$ cat config.mk
export PLATFORM = asap7
export DESIGN_NAME = fphub_exponent_difference_flat
export DESIGN_NICKNAME = d
export VERILOG_FILES = /design/src/rtl/fphub_exponent_difference_if.sv /design/src/rtl/fphub_exponent_difference.sv /design/src/flat_wrapper.sv
export SDC_FILE = /design/constraint.sdc
export NUM_CORES = 1
export LEC_CHECK = 0
export ABC_CLOCK_PERIOD_IN_PS = 450
export BUFFER_PORTS_ARGS = -buffer_cell BUFx2_ASAP7_75t_R
export CAP_MARGIN = 5
export CORE_MARGIN = 3
export CORE_UTILIZATION = 45
export CORNER = BC
export DETAILED_ROUTE_END_ITERATION = 10
export PLACE_DENSITY = 0.67
export SLEW_MARGIN = 10
export SYNTH_ARGS = -nofsm -noshare
export SYNTH_HDL_FRONTEND = slang
export SYNTH_SLANG_ARGS = --single-unit
$ cat constraint.sdc
# times in ps, capacitances in fF
create_clock -name clk -period 450 [get_ports clk]
set_input_delay 22.5 -clock clk [delete_from_list [all_inputs] [get_ports clk]]
set_output_delay 22.5 -clock clk [all_outputs]
set_load 0.5 [all_outputs]
$ cat src/rtl/fphub_exponent_difference_if.sv
// rtl/fphub_exponent_difference_if.sv - operand/result bundle for the exponent-compare stage
interface fphub_exponent_difference_if #(
   parameter int E = 8,
   parameter int M = 24
);
   localparam int SW = $clog2(M + 1);

   logic          in_valid;
   logic [E-1:0]  Ex;
   logic [E-1:0]  Ey;
   logic          out_valid;
   logic [E:0]    dif;
   logic          X_greater_than_Y;
   logic          exp_equal;
   logic [E-1:0]  abs_dif;
   logic [SW-1:0] shift_amt;
   logic [E-1:0]  Ez;

   // Upstream side: presents operands and observes the registered result.
   modport master (
      output in_valid, Ex, Ey,
      input  out_valid, dif, X_greater_than_Y, exp_equal, abs_dif, shift_amt, Ez
   );

   // Compare stage side.
   modport slave (
      input  in_valid, Ex, Ey,
      output out_valid, dif, X_greater_than_Y, exp_equal, abs_dif, shift_amt, Ez
   );
endinterface

$ cat src/rtl/fphub_exponent_difference.sv
// rtl/fphub_exponent_difference.sv - registered exponent compare and alignment shift for the FPHUB adder
module fphub_exponent_difference #(
   parameter int E = 8,
   parameter int M = 24
) (
   input logic                      clk,
   input logic                      rst_n,
   fphub_exponent_difference_if.slave bus
);
   localparam int SW = $clog2(M + 1);
   localparam logic [31:0] M_U = 32'(M);

   logic [E:0]    w_dif;
   logic          w_x_gt_y;
   logic          w_eq;
   logic [E-1:0]  w_abs;
   logic [SW-1:0] w_shift;
   logic [E-1:0]  w_ez;

   // Compare and derive all result fields from the zero-extended difference.
   always_comb begin
      w_dif    = {1'b0, bus.Ex} - {1'b0, bus.Ey};
      w_eq     = (w_dif == '0);
      w_x_gt_y = ~w_dif[E] & ~w_eq;
      // The E-bit subtraction in the winning direction cannot wrap.
      w_abs    = w_dif[E] ? (bus.Ey - bus.Ex) : (bus.Ex - bus.Ey);
      // Ties pick Ey so this matches the operand swap done downstream.
      w_ez     = w_x_gt_y ? bus.Ex : bus.Ey;
      // Clamp at full width; truncating first would alias large differences.
      if (32'(w_abs) > M_U) begin
         w_shift = SW'(M);
      end else begin
         w_shift = w_abs[SW-1:0];
      end
   end

   // Valid follows in_valid every cycle; data only loads on a valid operand pair.
   always_ff @(posedge clk or negedge rst_n) begin
      if (!rst_n) begin
         bus.out_valid        <= 1'b0;
         bus.dif              <= '0;
         bus.X_greater_than_Y <= 1'b0;
         bus.exp_equal        <= 1'b0;
         bus.abs_dif          <= '0;
         bus.shift_amt        <= '0;
         bus.Ez               <= '0;
      end else begin
         bus.out_valid <= bus.in_valid;
         if (bus.in_valid) begin
            bus.dif              <= w_dif;
            bus.X_greater_than_Y <= w_x_gt_y;
            bus.exp_equal        <= w_eq;
            bus.abs_dif          <= w_abs;
            bus.shift_amt        <= w_shift;
            bus.Ez               <= w_ez;
         end
      end
   end
endmodule

$ cat src/flat_wrapper.sv
// flat-port wrapper written by rule: the top's interface ports become plain ports
module fphub_exponent_difference_flat 
#(
   parameter int E = 8,
   parameter int M = 24
)
  (clk, rst_n, bus_in_valid, bus_Ex, bus_Ey, bus_out_valid, bus_dif, bus_X_greater_than_Y, bus_exp_equal, bus_abs_dif, bus_shift_amt, bus_Ez);
  fphub_exponent_difference_if #(.E(E), .M(M)) bus_i ();
  input logic clk;
  input logic rst_n;
  input wire logic [$bits(bus_i.in_valid)-1:0] bus_in_valid;
  input wire logic [$bits(bus_i.Ex)-1:0] bus_Ex;
  input wire logic [$bits(bus_i.Ey)-1:0] bus_Ey;
  output wire logic [$bits(bus_i.out_valid)-1:0] bus_out_valid;
  output wire logic [$bits(bus_i.dif)-1:0] bus_dif;
  output wire logic [$bits(bus_i.X_greater_than_Y)-1:0] bus_X_greater_than_Y;
  output wire logic [$bits(bus_i.exp_equal)-1:0] bus_exp_equal;
  output wire logic [$bits(bus_i.abs_dif)-1:0] bus_abs_dif;
  output wire logic [$bits(bus_i.shift_amt)-1:0] bus_shift_amt;
  output wire logic [$bits(bus_i.Ez)-1:0] bus_Ez;
  assign bus_i.in_valid = bus_in_valid;
  assign bus_i.Ex = bus_Ex;
  assign bus_i.Ey = bus_Ey;
  assign bus_out_valid = bus_i.out_valid;
  assign bus_dif = bus_i.dif;
  assign bus_X_greater_than_Y = bus_i.X_greater_than_Y;
  assign bus_exp_equal = bus_i.exp_equal;
  assign bus_abs_dif = bus_i.abs_dif;
  assign bus_shift_amt = bus_i.shift_amt;
  assign bus_Ez = bus_i.Ez;
  fphub_exponent_difference #(.E(E), .M(M)) u_core (.clk(clk), .rst_n(rst_n), .bus(bus_i));
endmodule
==> out/summary.txt <==
====================================================================================
Status                                                                  finished clean
Clock latency reported for the late side of the worst-skew pair                39 ps
Worst path cell trace                                                   BUFx2 -> INVx1 -> AND2x2 -> FAx1 -> OR2x2 -> MAJx2 -> AND3x4 -> NOR2x1 -> OR4x1 -> AND5x1 -> AO32x1
Number of buffers added by the clock tree synthesis step                           5
DRT M2 WL                                                                     367 um
Worst path top cell family by delay                                     simple AND/OR/NAND/NOR gates
Final Power                                                               0.000357 W
Worst VDD drop                                                             0.00196 V
Detailed-route wire length per cell                                          2.09 um
Maximum buffer depth of the clock tree                                             2
Number of input and output port buffers inserted                                  51
Die Y-Extent                                                                 15.4 um
Crit-path max FO                                                                  15
Number of remaining DRC errors                                                     0
Fin. Hold Viols                                                                    0
Design area                                                               46.7 sq um
Leading cell type in the layout, fill and taps excluded                 BUFx2_ASAP7_75t_R
Type of the most critical hold path                                     input pin to async pin
Pwr/cell area                                                           7640 mW/mm^2
RSZ-0062 raised after global routing                                           false
Fin crit period                                                               259 ps
Remaining global-route overflow                                                    0
Global-route wire length before repair                                       1450 um
Count of buffering cells on the critical path with inverters included              2
Top library cells by usage in the layout, fill and taps aside           57 x BUFx2_ASAP7_75t_R, 51 x INVx1_ASAP7_75t_R, 32 x DFFASRHQNx1_ASAP7_75t_R, 32 x TIEHIx1_ASAP7_75t_R, 24 x AND2x2_ASAP7_75t_R
Maximum operating frequency                                                 3860 MHz
Detailed-router iteration count before antenna repair                              3
Number of cell instances on the worst register-to-register path                    2
Avg Synthesized Cell Area                                                0.133 sq um
Fraction of layout cells with a size suffix above 1                            35.2%
Vias post-DR                                                                   3,064
Core outline area                                                         86.3 sq um
Max-slew violation count                                                           0
Final #Nets                                                                      398
CTS resizes                                                                        0
Max stage delay on crit path                                                   36 ps
Routed M3 length                                                              431 um
Count of clock tree sinks                                                         32
Source of the critical timing path                                         bus_Ex[0]
Setup Total Neg Slack                                                           0 ps
Final clock skew                                                                0 ps
Via count of the first global-routing pass                                     2,758
Total routing usage reported by global routing                                 4.58%
Total setup violations reported at the end of the flow                             0
Starting utilization of the core area                                          46.6%
Number of nets with antenna violations after detailed routing                      0
Boundary Pins                                                                     52
Site Rows                                                                         34
Async set-or-reset flop fraction in the synthesized netlist                     100%
Buffers inserted during post-CTS setup optimization                                0
Share of the yosys chip area belonging to registers                            30.2%
WL final                                                                      931 um
Actual transition at the worst max-transition pin                             151 ps
Critical Setup Path Class                                               input pin to flip-flop
Register bit total from synthesis                                                 32
M4 WL                                                                          99 um
Worst rel slew slack                                                           52.7%
Dominant register cell in the synthesized netlist                       DFFASRHQNx1_ASAP7_75t_R
Number of library cell types mapped by synthesis                                  42
Worst path required time                                                      474 ps
H-tree depth                                                                       2
Gate Count Post-Synth                                                            302
Pin count of the biggest net entering global routing                              51
Final worst-path cycle share                                                   57.6%
Arrival time at the worst endpoint                                            284 ps
Leak pwr                                                                     23.2 nW
Placed Instance Area                                                      45.9 sq um
Number of antenna repair diodes                                                    0
Gpl congestion                                                                 0.538
Max-cap violations                                                                 0
Clock root cell                                                         BUFx2_ASAP7_75t_R
Placed wire-length estimate                                                   756 um
Die W                                                                        15.4 um
Floorplan die area                                                         239 sq um
CTS tree                                                                        done
Via density per instance                                                        6.87
Area growth from synthesis to final layout                                     16.3%
Depth of the critical timing path with buffers and inverters included             11
Synth Cell Area                                                           40.2 sq um
Reg clk slew, reported paths                                                   26 ps
Total of warnings raised by yosys                                                  1
Highest-delay cell along the critical path                              NOR2x1_ASAP7_75t_R
Initial drt markers                                                              122
Crit path launch type                                                      input pin
Type of element capturing the critical path                                flip-flop
R2R Path Start                                                          u_core.bus.shift_amt[3]
====================================================================================
[Yosys cell counts (4+ instances only)]
master,count,share of area (%)
DFFASRHQNx1_ASAP7_75t_R,32,30
OR3x1_ASAP7_75t_R,8,1.7
AO221x1_ASAP7_75t_R,11,4.0
OAI21x1_ASAP7_75t_R,6,1.7
NOR2x1_ASAP7_75t_R,7,1.5
NAND2x1_ASAP7_75t_R,14,3.0
AOI221x1_ASAP7_75t_R,9,4.6
OA31x2_ASAP7_75t_R,4,2.2
AO22x1_ASAP7_75t_R,5,1.6
XNOR2x2_ASAP7_75t_R,11,4.4
OR2x2_ASAP7_75t_R,8,1.7
INVx1_ASAP7_75t_R,51,5.6
OA21x2_ASAP7_75t_R,10,2.5
BUFx2_ASAP7_75t_R,10,1.8
AO21x1_ASAP7_75t_R,17,3.7
AO32x1_ASAP7_75t_R,4,1.2
AND2x2_ASAP7_75t_R,24,5.2
AOI21x1_ASAP7_75t_R,4,1.2
AND3x1_ASAP7_75t_R,16,3.5
AND5x1_ASAP7_75t_R,10,2.9
[kinds of logic after synthesis]
logic type / share of synthesized area [%]
buffers and inverters: 9.04
adders and majority gates: 1.34
DFF: 30.2
xor gates and xnor gates: 6.06
and+or+nand+nor: 24.0
AOI/OAI and AO/OA: 29.3
other: 0.109
[sequential cells by signal, indices dropped and copies added (netlist names)]
| name | flops |
|---|---|
| u_core.bus.exp_equal | 1 |
| u_core.bus.shift_amt | 5 |
| u_core.bus.dif | 9 |
| u_core.bus.Ez | 8 |
| u_core.bus.abs_dif | 7 |
| u_core.bus.X_greater_than_Y | 1 |
| u_core.bus.out_valid | 1 |
[path summary, 6_finish.rpt]
path,endpoint,slack [ps]
max,u_core.bus.shift_amt[0],191
min,u_core.bus.dif[5],5
max reg2reg,u_core.bus.shift_amt[3],354
min reg2reg,u_core.bus.dif[6],39
max in group asynchronous,u_core.bus.shift_amt[0],415
min in group clk,u_core.bus.Ez[7],14
[power breakdown]
| group | total (W) | internal, W | switching, W |
|---|---|---|---|
| Clock | 0.0000740 | 0.0000326 | 0.0000414 |
| Combinational | 0.000164 | 0.0000773 | 0.0000868 |
| Sequential | 0.000119 | 0.000110 | 0.00000899 |
| Total | 0.000357 | 0.000220 | 0.000137 |
[timing repair]
action,4_1_cts,5_1_grt
hold buffers,1,0
endpoints found under the setup margin,0,0
hold endpoints to repair,6,0
[per-layer routing]
metal	GRT usage (%)	vias up	share of wire [%]
M1	-	1175	-
M2	10.3	1692	39
M3	8.66	167	46
M4	1.89	30	11
M5	1.40	0	3.4
M6	0	0	0
M7	0	-	0
[metrics by stage]
step                hold WS (ps)  worst slack, ps  cells  utilization [%]
global placement            37.9              156    437             53.2
detailed placement          38.3              153    437             53.2
floorplan                   5.60              200    333                -
finish                      5.06              191    446             54.2
CTS                         9.45              193    446             54.2
global route                7.43              186    446             54.2
[area by class of cell]
class	count	area, sq um
clock buffer	6	0.598
clock inverter	2	0.160
fill	505	39.5
inverter	52	2.29
multi-input combinational	202	24.4
sequential	32	12.1
tap	68	1.98
tie	32	1.40
timing repair buffer	52	3.79
(Power assumes the default switching activity.)
